[src/rtl/contador_lector_pkg.sv]
// Shared definitions for the counter-readout initiator (contador_lector).
// State encoding, index width and parameter defaults live here so the top
// and its timeout sub-module agree on them.
package contador_lector_pkg;

   // Index bus width is fixed by the responder interface (up to 8 counters).
   localparam int IDX_W       = 3;

   // Default configuration of a sweep.
   localparam int NUM_CNT_DEF = 5;
   localparam int DATA_W_DEF  = 6;
   localparam int TIMEOUT_DEF = 4;

   // Sweep controller states.
   typedef enum logic [2:0] {
      IDLE_S    = 3'd0,
      WAIT_IDLE = 3'd1,
      REQ_S     = 3'd2,
      GAP_S     = 3'd3,
      DONE_S    = 3'd4
   } state_t;

endpackage

[src/rtl/contador_lector_timeout.sv]
// lector_timeout: loadable / clearable down-counter used to bound how long
// the sweep waits in REQ_S for the responder. `expired` flags the last
// allowed wait cycle so the controller can abandon the index on that edge.
module lector_timeout
   import contador_lector_pkg::*;
#(
   parameter int TIMEOUT = TIMEOUT_DEF
) (
   input  logic clk,
   input  logic reset,
   input  logic clear,
   input  logic load,
   input  logic dec,
   output logic expired
);

   localparam int CW = $clog2(TIMEOUT + 1);

   logic [CW-1:0] cnt_q;

   // Load wins over clear so a GAP_S -> REQ_S hop re-arms the full budget.
   always_ff @(posedge clk) begin
      if (reset)
         cnt_q <= '0;
      else if (load)
         cnt_q <= CW'(TIMEOUT);
      else if (clear)
         cnt_q <= '0;
      else if (dec && (cnt_q != '0))
         cnt_q <= cnt_q - CW'(1);
   end

   // One count left means this REQ_S cycle is the last one we wait.
   assign expired = (cnt_q == CW'(1));

endmodule

[src/rtl/contador_lector.sv]
// contador_lector: on `start`, walks idx 0..NUM_CNT-1 over the req/idx ->
// valid/data_in handshake, re-emits each returned count as a registered
// (out_idx, out_data) pulse, and pulses `done` at the end of the sweep.
// Indices the responder never answers are abandoned after TIMEOUT cycles
// and flagged through the sticky err_timeout.
// Optional feature: define TOTAL_SUM_EN to accumulate the captured counts on
// `total`; without it `total` is tied to zero and no adder exists.
module contador_lector
   import contador_lector_pkg::*;
#(
   parameter int NUM_CNT = NUM_CNT_DEF,
   parameter int DATA_W  = DATA_W_DEF,
   parameter int TIMEOUT = TIMEOUT_DEF
) (
   input  logic              clk,
   input  logic              reset,
   input  logic              start,
   input  logic              idle,
   input  logic              valid,
   input  logic [DATA_W-1:0] data_in,
   output logic              req,
   output logic [IDX_W-1:0]  idx,
   output logic              out_valid,
   output logic [IDX_W-1:0]  out_idx,
   output logic [DATA_W-1:0] out_data,
   output logic              busy,
   output logic              done,
   output logic              err_timeout,
   output logic [DATA_W+2:0] total
);

   state_t             state_q, state_d;
   logic [IDX_W-1:0]   idx_q;
   logic               tmr_load, tmr_clear, tmr_dec, tmr_expired;

   // Qualified events derived from registered state and the responder.
   logic in_req, accept, capture, give_up, last_idx;

   assign in_req   = (state_q == REQ_S);
   assign accept   = (state_q == IDLE_S) && start;
   // The responder only answers while we request; valid elsewhere is noise.
   assign capture  = in_req && valid;
   // An idle drop takes priority over the timeout: that index is retried.
   assign give_up  = in_req && !valid && idle && tmr_expired;
   assign last_idx = (idx_q == IDX_W'(NUM_CNT - 1));

   // State register.
   always_ff @(posedge clk) begin
      if (reset)
         state_q <= IDLE_S;
      else
         state_q <= state_d;
   end

   // Next-state logic for the sweep.
   always_comb begin
      state_d = state_q;
      unique case (state_q)
         IDLE_S:
            if (start)
               state_d = idle ? REQ_S : WAIT_IDLE;
         WAIT_IDLE:
            if (idle)
               state_d = REQ_S;
         REQ_S:
            if (valid || give_up)
               state_d = last_idx ? DONE_S : GAP_S;
            else if (!idle)
               state_d = WAIT_IDLE;
         GAP_S:
            state_d = idle ? REQ_S : WAIT_IDLE;
         DONE_S:
            state_d = IDLE_S;
         default:
            state_d = IDLE_S;
      endcase
   end

   // Outputs decoded from the registered state.
   always_comb begin
      req  = (state_q == REQ_S);
      busy = (state_q != IDLE_S);
      done = (state_q == DONE_S);
   end

   // Timer control: arm on every REQ_S entry, tick on each unanswered
   // REQ_S cycle, and drop the count when the index is left or paused.
   always_comb begin
      tmr_load  = (state_d == REQ_S) && (state_q != REQ_S);
      tmr_clear = (state_q == GAP_S) ||
                  (in_req && (state_d == WAIT_IDLE));
      tmr_dec   = in_req && !valid && idle;
   end

   lector_timeout #(
      .TIMEOUT (TIMEOUT)
   ) u_timeout (
      .clk     (clk),
      .reset   (reset),
      .clear   (tmr_clear),
      .load    (tmr_load),
      .dec     (tmr_dec),
      .expired (tmr_expired)
   );

   // Index register: restarts on an accepted start, advances only in GAP_S
   // so it is stable for the whole REQ_S residency (including retries).
   always_ff @(posedge clk) begin
      if (reset)
         idx_q <= '0;
      else if (accept)
         idx_q <= '0;
      else if (state_q == GAP_S)
         idx_q <= idx_q + IDX_W'(1);
   end

   assign idx = idx_q;

   // Captured-count stream: one-cycle pulse the cycle after the handshake.
   always_ff @(posedge clk) begin
      if (reset) begin
         out_valid <= 1'b0;
         out_idx   <= '0;
         out_data  <= '0;
      end else begin
         out_valid <= capture;
         if (capture) begin
            out_idx  <= idx_q;
            out_data <= data_in;
         end
      end
   end

   // Sticky timeout flag, scoped to one sweep.
   always_ff @(posedge clk) begin
      if (reset)
         err_timeout <= 1'b0;
      else if (accept)
         err_timeout <= 1'b0;
      else if (give_up)
         err_timeout <= 1'b1;
   end

`ifdef TOTAL_SUM_EN
   // Running sum of captured counts; three extra bits cover eight counters.
   always_ff @(posedge clk) begin
      if (reset)
         total <= '0;
      else if (accept)
         total <= '0;
      else if (capture)
         total <= total + {3'b000, data_in};
   end
`else
   assign total = '0;
`endif

endmodule
[config.mk]
export PLATFORM = ihp-sg13g2
export DESIGN_NAME = contador_lector
export DESIGN_NICKNAME = d
export VERILOG_FILES = /design/src/rtl/contador_lector_pkg.sv /design/src/rtl/contador_lector_timeout.sv /design/src/rtl/contador_lector.sv
export SDC_FILE = /design/constraint.sdc
export NUM_CORES = 1
export LEC_CHECK = 0
export ABC_AREA = 1
export BUFFER_PORTS_ARGS = -buffer_cell sg13g2_buf_2
export CAP_MARGIN = 30
export CORE_MARGIN = 22
export CORE_UTILIZATION = 46
export CTS_CLUSTER_DIAMETER = 50
export DETAILED_ROUTE_END_ITERATION = 12
export PLACE_DENSITY = 0.79
export SKIP_CTS_REPAIR_TIMING = 1
export SYNTH_ARGS = -nofsm -noshare
export SYNTH_HDL_FRONTEND = slang
export SYNTH_SLANG_ARGS = --single-unit
[constraint.sdc]
create_clock -name clk -period 1.1 [get_ports clk]
set_clock_uncertainty 0.15 [all_clocks]
set_input_delay 0.055 -clock clk [delete_from_list [all_inputs] [get_ports clk]]
set_output_delay 0.055 -clock clk [all_outputs]
set_load 0.005 [all_outputs]
Word level (Yosys, flattened, before mapping):

Cells that the tools add are included.

* input bits: 11
* output and inout bits: 26
* bits in registers: 20
* word-level logic and storage cells: 46

* add/sub/neg operators: 2
* equality and inequality tests: 9
* reduce and logical (&&, ||, !) cells: 17
* mux-type cells: 10

Operator list (count)
* $mux 3: 8
* $pmux 3 s4: 1
* $eq 3x1->1 const B: 3
* $eq 3x2->1 const B: 3
* $reduce_bool 3->1: 3
* $logic_and 1x1->1: 8
* $eq 3x3->1 const B: 2
* $add 3x1->3 const B: 1
* $logic_not 3->1: 1
* $ne 3x2->1 const B: 1
* $reduce_or 3->1: 1
* $sub 3x1->3 const B: 1
* $logic_or 1x1->1: 2
* $mux 2: 1
* $reduce_or 2->1: 1
* $logic_not 1->1: 1

Depth between registers and ports, before layout:

Gate-level depths: netlist (run 1).

* depth after elaboration: 12
* gate-level depth with buffers: 12
* mapped depth without buffers: 12

Hierarchy:

Synthesis (run 1) repeated with hierarchy kept, for this count alone.

* cells, all modules: 136
* area total of the unflattened synthesis: 1946.9 um^2

Modules (own cells, without submodules)
* contador_lector: area an instance 1567.6 um^2, sequential area each 832.8 um^2, cells an instance 107, instances 1
* lector_timeout: area an instance 379.2 um^2, sequential area each 147.0 um^2, cells an instance 29, instances 1

Worst setup path before layout (run 1):

OpenSTA, ideal clock, no wires.

* kind: register -> register
* start point: reg state_q[2]
* end point: reg u_timeout.cnt_q[2]
* stages on the path, launching flop included: 12
* period minus slack after synthesis: 1.144 ns
* library setup time: 0.118 ns
* required time: 0.832 ns
* buffers on the path: 0
* slack: -0.044 ns
* arrival time: 0.877 ns
* cells stage by stage: dfrbpq_1 -> inv_4 -> nand2_2 -> nor2_2 -> a21oi_2 -> nor2b_2 -> nor2b_1 -> nor2b_2 -> nand3_1 -> nand3_1 -> nand2_1 -> nor2b_1

* word-level cells in the longest chain between the ends: 12
* elaborated cells between the ends (all ways): 23
* those cells by class: eq/ne (6); mux (7); reduce/logical (10)

RTL lines
* start, declared: line contador_lector.sv:32 `state_t state_q, state_d;`
* start signal, assigned: line contador_lector.sv:52 `state_q <= state_d;`
* $eq 3x2->1: line contador_lector.sv:39, contador_lector.sv:58
* $logic_and 1x1->1 (2 in series): line contador_lector.sv:44, contador_lector.sv:92
* $logic_and 1x1->1: line contador_lector.sv:44 `assign give_up = in_req && !valid && idle && tmr_expired;`
* $logic_or 1x1->1: line contador_lector.sv:66 `if (valid || give_up)`
* $mux 3: line contador_lector.sv:66
* $pmux 3 s4: line contador_lector.sv:58 `unique case (state_q)`
* $eq 3x1->1: line contador_lector.sv:91 `(in_req && (state_d == WAIT_IDLE));`
* $logic_and 1x1->1: line contador_lector.sv:91
* $logic_or 1x1->1: line contador_lector.sv:90 `tmr_clear = (state_q == GAP_S) ||`
* $mux 3: line contador_lector_timeout.sv:27 `else if (clear)`
* $mux 3: line contador_lector_timeout.sv:25 `else if (load)`
* end signal, assigned: line contador_lector_timeout.sv:26 `cnt_q <= CW'(TIMEOUT);`
* end signal, assigned: line contador_lector_timeout.sv:30 `cnt_q <= cnt_q - CW'(1);`
* end, declared: line contador_lector_timeout.sv:19 `logic [CW-1:0] cnt_q;`

Parallel ways exist; a longest one is shown, timed or not.
A chain may end at the register's enable or synchronous reset.

Worst setup path in the final report (run 1):

Same ends and word-level chain as after synthesis.

==> results of run 1 <==
==> sequential cells by signal, indices dropped and copies added (netlist names) <==
name,count
idx,3
state_q,3
out_data,6
u_timeout.cnt_q,3
out_valid,1
out_idx,3
err_timeout,1
==> final timing paths <==
| path | from | end | slack [ns] | depth (start not counted) |
|---|---|---|---|---|
| max | state_q[2]$_SDFF_PP0_ | u_timeout.cnt_q[2]$_SDFFE_PP0P_ | -0.13 | 11 |
| min | reset | out_idx[1]$_SDFFE_PP0P_ | -0.02 | 4 |
| max reg2reg | state_q[2]$_SDFF_PP0_ | u_timeout.cnt_q[2]$_SDFFE_PP0P_ | -0.13 | 11 |
| min reg2reg | out_data[1]$_SDFFE_PP0P_ | out_data[1]$_SDFFE_PP0P_ | 0.14 | 2 |
==> metal layers <==
layer,GRT usage,part of all wire
Metal2,0.136,0.55
Metal4,0,0.053
Metal3,0.0681,0.40
Metal5,0,0
==> kinds of logic (layout without fill, tap and decap cells) <==
group,count (synthesis),in the layout
DFF,20,20
buffers and inverters,36,106
AOI/OAI and AO/OA,30,30
xor gates and xnor gates,3,3
and+or+nand+nor,48,48
other,2,29
==> power groups by stage <==
stage | clock, mW | sequential [mW] | combinational, mW
detailed placement | 0 | 1.05 | 0.190
global route | 0.314 | 1.04 | 0.272
finish | 0.287 | 1.04 | 0.244
global placement | 0 | 1.05 | 0.184
CTS | 0.290 | 1.04 | 0.191
floorplan | 0 | 1.05 | 0.109
==> area by class of cell <==
| class | count | area [um^2] |
|---|---|---|
| repair buffers | 73 | 719 |
| flip-flops and latches | 20 | 985 |
| inverters | 25 | 147 |
| clock buffers | 8 | 67.1 |
| fillers | 185 | 1270 |
| multi-input cells | 81 | 795 |
| tie cells | 29 | 210 |
==> cells in the final DEF, fill, tap and decap left out, types with 7 or more instances in the layout <==
cell | Yosys | final
nand2_2 | 4 | 7
a21oi_1 | 18 | 15
dfrbpq_1 | 20 | 17
tielo | 1 | 9
tiehi | 1 | 20
inv_1 | 21 | 21
dlygate4sd3_1 | 0 | 9
buf_1 | 9 | 32
nor2_1 | 12 | 11
buf_2 | 1 | 37
o21ai_1 | 10 | 10
nand2_1 | 12 | 9
==> through the flow <==
step,instances,worst slack [ns]
finish,236,-0.134
CTS,223,-0.133
global placement,215,-0.0315
global route,236,-0.240
floorplan,166,-0.0107
detailed placement,215,-0.106
==> worst reg2reg max path, delay by kind of cell, from the launching register on <==
| family | cells | stage delay [ns] |
|---|---|---|
| flops | 1 | 0.22 |
| compound gates | 1 | 0.09 |
| simple gates | 9 | 0.65 |
| buf+inv | 1 | 0.03 |
==> summary.md, run 1 <==
| Metric | Value |
|---|---|
| Fraction of layout instances using a drive strength above 1 | 0.288 |
| Crit path max fanout | 4 |
| DR vias/cell | 4.97 |
| Arrival @ worst endpoint | 1.16 ns |
| Synth top cells by count | inv_1 (21), dfrbpq_1 (20), a21oi_1 (18) |
| Synth Flop Type | dfrbpq_1 |
| Critical Path RT | 1.02 ns |
| Net Sw Frac | 0.196 |
| Cell with the most instances after synthesis | inv_1 |
| Remaining DRCs | 0 |
| Static Leak | 101 nW |
| Diode count | 0 |
| Post-synth top area share | 0.494 |
| Vias in the first global route | 1078 |
| Top post-synthesis cells by area | dfrbpq_1 (49%), a21oi_1 (8.2%), inv_1 (5.8%), o21ai_1 (4.6%), nand2_1 (4.4%) |
| CTS H-tree depth | 2 |
| Row cnt | 17 |
| Gate power share | 0.155 |
| Register bit total from synthesis | 20 |
| P_int | approximately 1.3 mW |
| First-pass GRT wire length | 6490 um |
| Die area | 12000 um^2 |
| Tapcells | 0 |
| Num CTS Buffers | 5 |
| Die X | 110 um |
| Failing checks | hold timing, setup timing |
| CP Launch Type | flop |
| CTS max path bufs | 2 |
| Utilization after layout | 0.697 |
| Slowest-stage cell, CP | dfrbpq_2 |
| Critical path's largest stage delay | 0.22 ns |
| Max VDD drop | approximately 3.3 mV |
| GP Congestion | 0.512 |
| Grt ovf | 0 |
| Post-synthesis simple-gate area fraction | 0.217 |
| CP Buf/Inv Count | 1 |
| Cell area after layout | 2920 um^2 |
| WL/cell | between 15 and 20 um |
| Global Route Usage Sum | 0.0488 |
| Cell family with most CP delay | simple AND/OR/NAND/NOR gates |
| Clock transition at path regs | 0.06 ns |
| Mux cell area share after synthesis | 0 |
| Crit-path cells | inv_4, nand2_2, nor2_2, a21oi_2, nor2b_2, nor2b_2, nor2b_2, nand3_1, nand4_1, nand2_1, nor2b_1 |
| Largest net degree at the start of global routing | 9 |
| CORE AREA | approximately 4200 um^2 |
| Status | finished with violations |
| Final hold viol count | 1 |
| Total chip power | 1.57 mW |
| Seq pwr share | 0.661 |
| Final setup margin | -0.134 ns |
| Die height | 110 um |
| IO buf count | 27 |
| Syn avg cell area | 14.3 um^2 |
| Yosys warns | 1 |
| Fin Hold WS | -0.0175 ns |
| Starting DRT DRC Count | just under 80 |
| Clock network power share | 0.183 |
| Antenna Nets Post-Route | 0 |
| Final net count | between 200 and 250 |
| CP endpoint kind | flop |
| Sink Count | 20 |
| PwrDens | 536 nW/um^2 |
| Synthesized area | 1980 um^2 |
| Tightest Hold Check Type | in2reg |
| Initial antenna violation count | 0 |
| CTS tree | built |
| Root buf cell | buf_2 |
| Crit Path Category | reg2reg |
| Worst-Margin Slew | 0.225 ns |
| Max_cap viols | 0 |
| XOR/XNOR Fraction of Synth Area | 0.0220 |
| Compound-Gate Fraction of Synth Area | 0.141 |
| Largest family of logic cells by synthesized area | simple AND/OR/NAND/NOR gates |
| Final setup TNS | -0.480 ns |
| DP Area | 2580 um^2 |
| CP dominant cell by count | nor2b_2 |
| Mapped Cells | 139 |
| Worst-Skew Late Latency | ~0.19 ns |
| Starting Density | 0.473 |
| WL Metal4 | 239 um |
| Area Growth Syn to Fin | 47.4% |
| Dpl hpwl | 3380 um |
| Crit share post-route | 1.12 |
| Pre-antenna DRT Iters | 4 |
| Tmin final | 1.23 ns |
| Fmax | 811 MHz |
| Psw | 0.307 mW |
| I/O pins | 37 |
| Final setup vio count | 10 |
| Synth cell types | 27 |
| Normalized max-slew margin | 0.910 |
| RSZ-0062 raised after global routing | true |
| Vias | ~1200 |
| Sequential area share after synthesis | 0.494 |
| Routed WL | 4520 um |
| Metal3 WL | between 1500 and 2000 um |
| Max-fanout violation count | 0 |
| Dominant cell type by area after synthesis | dfrbpq_1 |
| Metal2 wire length | 2490 um |
| Max-slew violation count | 0 |
Note: power is estimated with default switching activity, not from simulation.
==> run 2, diff against run 1 <==
--- a/config.mk
+++ b/config.mk
@@ -17,3 +17,4 @@
 export SYNTH_ARGS = -nofsm -noshare
 export SYNTH_HDL_FRONTEND = slang
 export SYNTH_SLANG_ARGS = --single-unit
+export TNS_END_PERCENT = 5
==> summary.md, run 2 (synthesis results as in run 1) <==
| Metric | Value |
|---|---|
| Cell family with most CP delay | simple AND/OR/NAND/NOR gates (unchanged) |
| Critical path's largest stage delay | 0.21 ns (was 0.22 ns) |
| Starting DRT DRC Count | 60 (was 77) |
| GP Congestion | 0.512 (unchanged) |
| CP Buf/Inv Count | 1 (unchanged) |
| PwrDens | 542 nW/um^2 (was 536 nW/um^2) |
| Max-fanout violation count | 0 (unchanged) |
| Fraction of layout instances using a drive strength above 1 | 0.268 (was 0.288) |
| Fill cells | 192 (was 185) |
| CP Launch Type | flop (unchanged) |
| Worst-Margin Slew | 0.239 ns (was 0.225 ns) |
| Multi-input logic area | 784 um^2 (was 795 um^2) |
| Critical Path RT | 1.03 ns (was 1.02 ns) |
| DR vias/cell | 5.02 (was 4.97) |
| Routed WL | 4570 um (was 4520 um) |
| Die X | 110 um (unchanged) |
| CP endpoint kind | flop (unchanged) |
| Crit-path cells | inv_4, nand2_2, nor2_2, a21oi_2, nor2b_2, nor2b_2, nor2b_2, nand3_1, nand4_1, nand2_1, nor2b_1 (unchanged) |
| Final setup margin | -0.136 ns (was -0.134 ns) |
| Normalized max-slew margin | 0.905 (was 0.910) |
| Max reg flops | 6 (unchanged) |
| Crit Path Category | reg2reg (unchanged) |
| Max VDD drop | 2.92 mV (was 3.32 mV) |
| Crit path max fanout | 4 (unchanged) |
| Worst-Skew Late Latency | 0.19 ns (about the same) |
| CTS max path bufs | 2 (unchanged) |
| Top reg by flops | out_data (unchanged) |
| RSZ-0062 raised after global routing | true (unchanged) |
| Final setup vio count | 5 (was 10) |
| Clock transition at path regs | 0.07 ns (was 0.06 ns) |
| Arrival @ worst endpoint | 1.16 ns (about the same) |
| First-pass GRT wire length | 6490 um (unchanged) |
| CP dominant cell by count | nor2b_2 (unchanged) |
| CP Depth | 11 (unchanged) |
| Antenna Nets Post-Route | 0 (unchanged) |
| Global Route Usage Sum | 0.0488 (unchanged) |
| Row cnt | 17 (unchanged) |
| Vias in the first global route | 1078 (unchanged) |
| Fin Hold WS | -0.0139 ns (was -0.0175 ns) |
| Area Growth Syn to Fin | 44.6% (was 47.4%) |
| Slowest-stage cell, CP | dfrbpq_2 (unchanged) |
| Initial antenna violation count | 0 (unchanged) |
| Die area | 12000 um^2 (unchanged) |
| Flop2flop setup slack | -0.14 ns (was -0.13 ns) |
| Fmax | 809 MHz (was 811 MHz) |
| CTS H-tree depth | 2 (unchanged) |
| CP Launch Point | state_q[2]$_SDFF_PP0_ (unchanged) |
| CTS tree | built (unchanged) |
| Tmin final | 1.24 ns (was 1.23 ns) |
| Critical path endpoint | u_timeout.cnt_q[2]$_SDFFE_PP0P_ (unchanged) |
| Max-slew violation count | 0 (unchanged) |
| Register area | 985 um^2 (unchanged) |
| CORE AREA | 4190 um^2 (unchanged) |
| Sink Count | 20 (unchanged) |
| Static Leak | 103 nW (was 101 nW) |
| Commonest non-fill, non-tap cell in the layout | buf_2 (unchanged) |
| Num CTS Buffers | 5 (unchanged) |
| Cell area after layout | 2870 um^2 (was 2920 um^2) |
| IO buf count | 27 (unchanged) |
| Final setup TNS | -0.374 ns (was -0.480 ns) |
| Metal2 wire length | 2580 um (was 2490 um) |
| Root buf cell | buf_2 (unchanged) |
| WL Metal4 | 238 um (was 239 um) |
| Die height | 110 um (unchanged) |
| Grt ovf | 0 (unchanged) |
| R2r startpoint | state_q[2]$_SDFF_PP0_ (unchanged) |
| Tapcells | 0 (unchanged) |
| Crit share post-route | 1.12 (about the same) |
| Diode count | 0 (unchanged) |
| Metal3 WL | 1750 um (was 1790 um) |
| Final net count | 245 (was 246) |
| Final hold viol count | 2 (was 1) |
| DP Area | 2580 um^2 (unchanged) |
| Dpl hpwl | 3380 um (unchanged) |
| I/O pins | 37 (unchanged) |
| Starting Density | 0.473 (unchanged) |
| Remaining DRCs | 0 (unchanged) |
| Worst R2R End | u_timeout.cnt_q[2]$_SDFFE_PP0P_ (unchanged) |
| Max_cap viols | 0 (unchanged) |
| Total chip power | 1.55 mW (was 1.57 mW) |
| Most frequent cells in the layout | buf_2 (35), buf_1 (34), inv_1 (21) (was buf_2 (37), buf_1 (32), inv_1 (21)) |
| WL/cell | 19.5 um (was 19.2 um) |
| Vias | 1180 (was 1173) |
| Status | finished with violations (unchanged) |
| Largest net degree at the start of global routing | 9 (unchanged) |
| Tightest Hold Check Type | in2reg (unchanged) |
| Pre-antenna DRT Iters | 4 (unchanged) |
| R2R depth | 11 (unchanged) |
| Failing checks | hold timing, setup timing (unchanged) |
## run 2: area by class of cell
cell class	instances	share of cell area
timing repair buffer	72	0.235
tie	29	0.0734
inverter	25	0.0513
multi-input combinational	81	0.273
clock buffer	8	0.0234
sequential	20	0.344
## run 2: worst min-delay path by stage
stage	from	endpoint	depth (start not counted)
2_1_floorplan	reset	state_q[0]$_SDFF_PP0_	1
3_3_place_gp	reset	state_q[0]$_SDFF_PP0_	2
3_5_place_dp	reset	out_valid$_SDFF_PP0_	2
4_1_cts	reset	state_q[0]$_SDFF_PP0_	2
5_1_grt	reset	out_idx[1]$_SDFFE_PP0P_	4
6_report	reset	out_idx[1]$_SDFFE_PP0P_	4
## run 2: tightest hold or removal path, cell delays in order
cell and delay (ns):
buf_2 0.06, inv_1 0.09, o21ai_1 0.06, a21oi_1 0.03
## run 2: metrics by stage
step | cells | utilization | setup slack, ns
3_3_place_gp | 215 | 0.615 | -0.0315
5_1_grt | 235 | 0.683 | -0.239
2_1_floorplan | 166 | - | -0.0107
4_1_cts | 223 | 0.631 | -0.133
6_report | 235 | 0.683 | -0.136
3_5_place_dp | 215 | 0.615 | -0.106
## run 2: layer usage
layer	part of all wire	global-route usage	up-vias
Metal5	0	0	-
Metal4	0.052	0	0
Metal3	0.38	0.0681	50
Metal2	0.56	0.136	526
Metal1	-	-	604
## run 2: where the power goes
group / switching, mW / internal (mW)
Combinational: 0.124 / 0.108
Sequential: 0.0155 / 1.02
Clock: 0.164 / 0.121
Total: 0.303 / 1.25
==> run 3, diff against run 2 <==
--- a/config.mk
+++ b/config.mk
@@ -6,13 +6,13 @@
 export NUM_CORES = 1
 export LEC_CHECK = 0
 export ABC_AREA = 1
-export BUFFER_PORTS_ARGS = -buffer_cell sg13g2_buf_2
 export CAP_MARGIN = 30
-export CORE_MARGIN = 22
-export CORE_UTILIZATION = 46
+export CORE_AREA = 22 22 85 88
 export CTS_CLUSTER_DIAMETER = 50
 export DETAILED_ROUTE_END_ITERATION = 12
-export PLACE_DENSITY = 0.79
+export DIE_AREA = 0 0 107 110
+export DONT_BUFFER_PORTS = 1
+export PLACE_DENSITY = 0.74
 export SKIP_CTS_REPAIR_TIMING = 1
 export SYNTH_ARGS = -nofsm -noshare
 export SYNTH_HDL_FRONTEND = slang
==> summary.md, run 3 (synthesis results as in run 1) <==
| Metric | Value |
|---|---|
| Multi-input logic area | 786 um^2 (was 784 um^2) |
| CORE AREA | 4040 um^2 (was 4190 um^2) |
| Vias in the first global route | 1014 (was 1078) |
| Fin Hold WS | -0.147 ns (was -0.0139 ns) |
| Static Leak | 102 nW (was 103 nW) |
| I/O pins | 37 (unchanged) |
| Root buf cell | buf_2 (unchanged) |
| Die height | 110 um (about the same) |
| Tapcells | 0 (unchanged) |
| Starting Density | 0.491 (was 0.473) |
| Area Growth Syn to Fin | 34.9% (was 44.6%) |
| Diode count | 0 (unchanged) |
| Crit share post-route | 1.15 (was 1.12) |
| Largest net degree at the start of global routing | 9 (unchanged) |
| Hold Crit Start | idle (was reset) |
| Die area | 11800 um^2 (was 12000 um^2) |
| Starting DRT DRC Count | 57 (was 60) |
| Crit Path Category | reg2reg (unchanged) |
| Dpl hpwl | 3210 um (was 3380 um) |
| Worst-Skew Late Latency | 0.19 ns (about the same) |
| CP Launch Point | u_timeout.cnt_q[0]$_SDFFE_PP0P_ (was state_q[2]$_SDFF_PP0_) |
| Flop2flop setup slack | -0.17 ns (was -0.14 ns) |
| Final setup vio count | 6 (was 5) |
| Global Route Usage Sum | 0.0504 (was 0.0488) |
| Normalized max-slew margin | 0.937 (was 0.905) |
| Register area | 985 um^2 (unchanged) |
| RSZ-0062 raised after global routing | true (unchanged) |
| Routed WL | 4200 um (was 4570 um) |
| Total chip power | 1.51 mW (was 1.55 mW) |
| Utilization after layout | 0.662 (was 0.683) |
| Max-fanout violation count | 0 (unchanged) |
| Final net count | 223 (was 245) |
| PwrDens | 563 nW/um^2 (was 542 nW/um^2) |
| Max reg flops | 6 (unchanged) |
| Num CTS Buffers | 5 (unchanged) |
| WL/cell | 19.8 um (was 19.5 um) |
| Max VDD drop | 3.78 mV (was 2.92 mV) |
| Final hold viol count | 3 (was 2) |
| Sink Count | 20 (unchanged) |
| CP endpoint kind | flop (unchanged) |
| Crit path max fanout | 3 (was 4) |
| Metal2 global-route usage | 0.129 (was 0.136) |
| Remaining DRCs | 0 (unchanged) |
| Tmin final | 1.27 ns (was 1.24 ns) |
| IO buf count | 0 (was 27) |
| Critical Path RT | 1.02 ns (was 1.03 ns) |
| First-pass GRT wire length | 6310 um (was 6490 um) |
| Fill cells | 190 (was 192) |
| Final setup margin | -0.166 ns (was -0.136 ns) |
| GP Congestion | 0.517 (was 0.512) |
| Die X | 107 um (was 110 um) |
| Fraction of layout instances using a drive strength above 1 | 0.170 (was 0.268) |
| Worst-Margin Slew | 0.159 ns (was 0.239 ns) |
| CTS tree | built (unchanged) |
| Failing checks | hold timing, setup timing (unchanged) |
| R2r startpoint | u_timeout.cnt_q[0]$_SDFFE_PP0P_ (was state_q[2]$_SDFF_PP0_) |
| DR vias/cell | 4.92 (was 5.02) |
| Vias | 1043 (was 1180) |
| Commonest non-fill, non-tap cell in the layout | buf_1 (was buf_2) |
| GR peak layer | Metal2 (unchanged) |
| Setup WS pre-CTS | -0.119 ns (was -0.106 ns) |
| Top reg by flops | out_data (unchanged) |
| Clock transition at path regs | 0.07 ns (about the same) |
| Max_cap viols | 0 (unchanged) |
| Max-slew violation count | 0 (unchanged) |
| Tightest Hold Check Type | in2reg (unchanged) |
| Metal4 global-route usage | 0.00163 (was 0) |
| CTS H-tree depth | 2 (unchanged) |
| Status | finished with violations (unchanged) |
| Row cnt | 17 (unchanged) |
| Grt ovf | 0 (unchanged) |
| Final setup TNS | -0.564 ns (was -0.374 ns) |
| Initial antenna violation count | 0 (unchanged) |
| Fmax | 790 MHz (was 809 MHz) |
| Antenna Nets Post-Route | 0 (unchanged) |
| CP Launch Type | flop (unchanged) |
| Most frequent cells in the layout | buf_1 (36), inv_1 (20), tiehi (20) (was buf_2 (35), buf_1 (34), inv_1 (21)) |
| Metal3 Usage GRT | 0.0771 (was 0.0681) |
| Pre-antenna DRT Iters | 4 (unchanged) |
| Arrival @ worst endpoint | 1.19 ns (was 1.16 ns) |
| CTS max path bufs | 2 (unchanged) |
-- run 3: where the power goes --
part	switching, mW	internal (mW)
combinational	0.110	0.0917
sequential	0.0168	1.02
clock	0.152	0.111
total	0.280	1.23
-- run 3: critical path, cell delays in order, from the launching register on --
cell	delay, ns
dfrbpq_1	0.21
inv_2	0.04
nor3_2	0.12
a21oi_2	0.11
nor2b_2	0.08
nor2b_2	0.04
nor2b_2	0.05
nand3_1	0.15
nand4_1	0.08
nand2_1	0.06
nor2b_1	0.05
-- run 3: path summary, 6_finish.rpt --
| check | to | cells after the start |
|---|---|---|
| setup reg to reg | u_timeout.cnt_q[2]$_SDFFE_PP0P_ | 10 |
| hold / removal | state_q[2]$_SDFF_PP0_ | 2 |
| hold reg to reg | out_data[2]$_SDFFE_PP0P_ | 2 |
| setup / recovery | u_timeout.cnt_q[2]$_SDFFE_PP0P_ | 10 |
-- run 3: metrics by stage --
step,area (um^2),std cells
6_report,2680,212
4_1_cts,2390,194
2_1_floorplan,2180,166
3_3_place_gp,2330,187
3_5_place_dp,2330,187
5_1_grt,2680,212
-- run 3: layout make-up --
class                           instances  area share
Clock buffer                            7      0.0224
Inverter                               25      0.0569
Multi-Input combinational cell         81       0.294
Sequential cell                        20       0.368
Tie cell                               29      0.0786
Timing Repair Buffer                   50       0.180
-- run 3: layer usage --
metal	vias to the layer above	wire (um)
Metal5	-	0
Metal4	0	212
Metal3	26	1730
Metal2	456	2260
Metal1	561	-
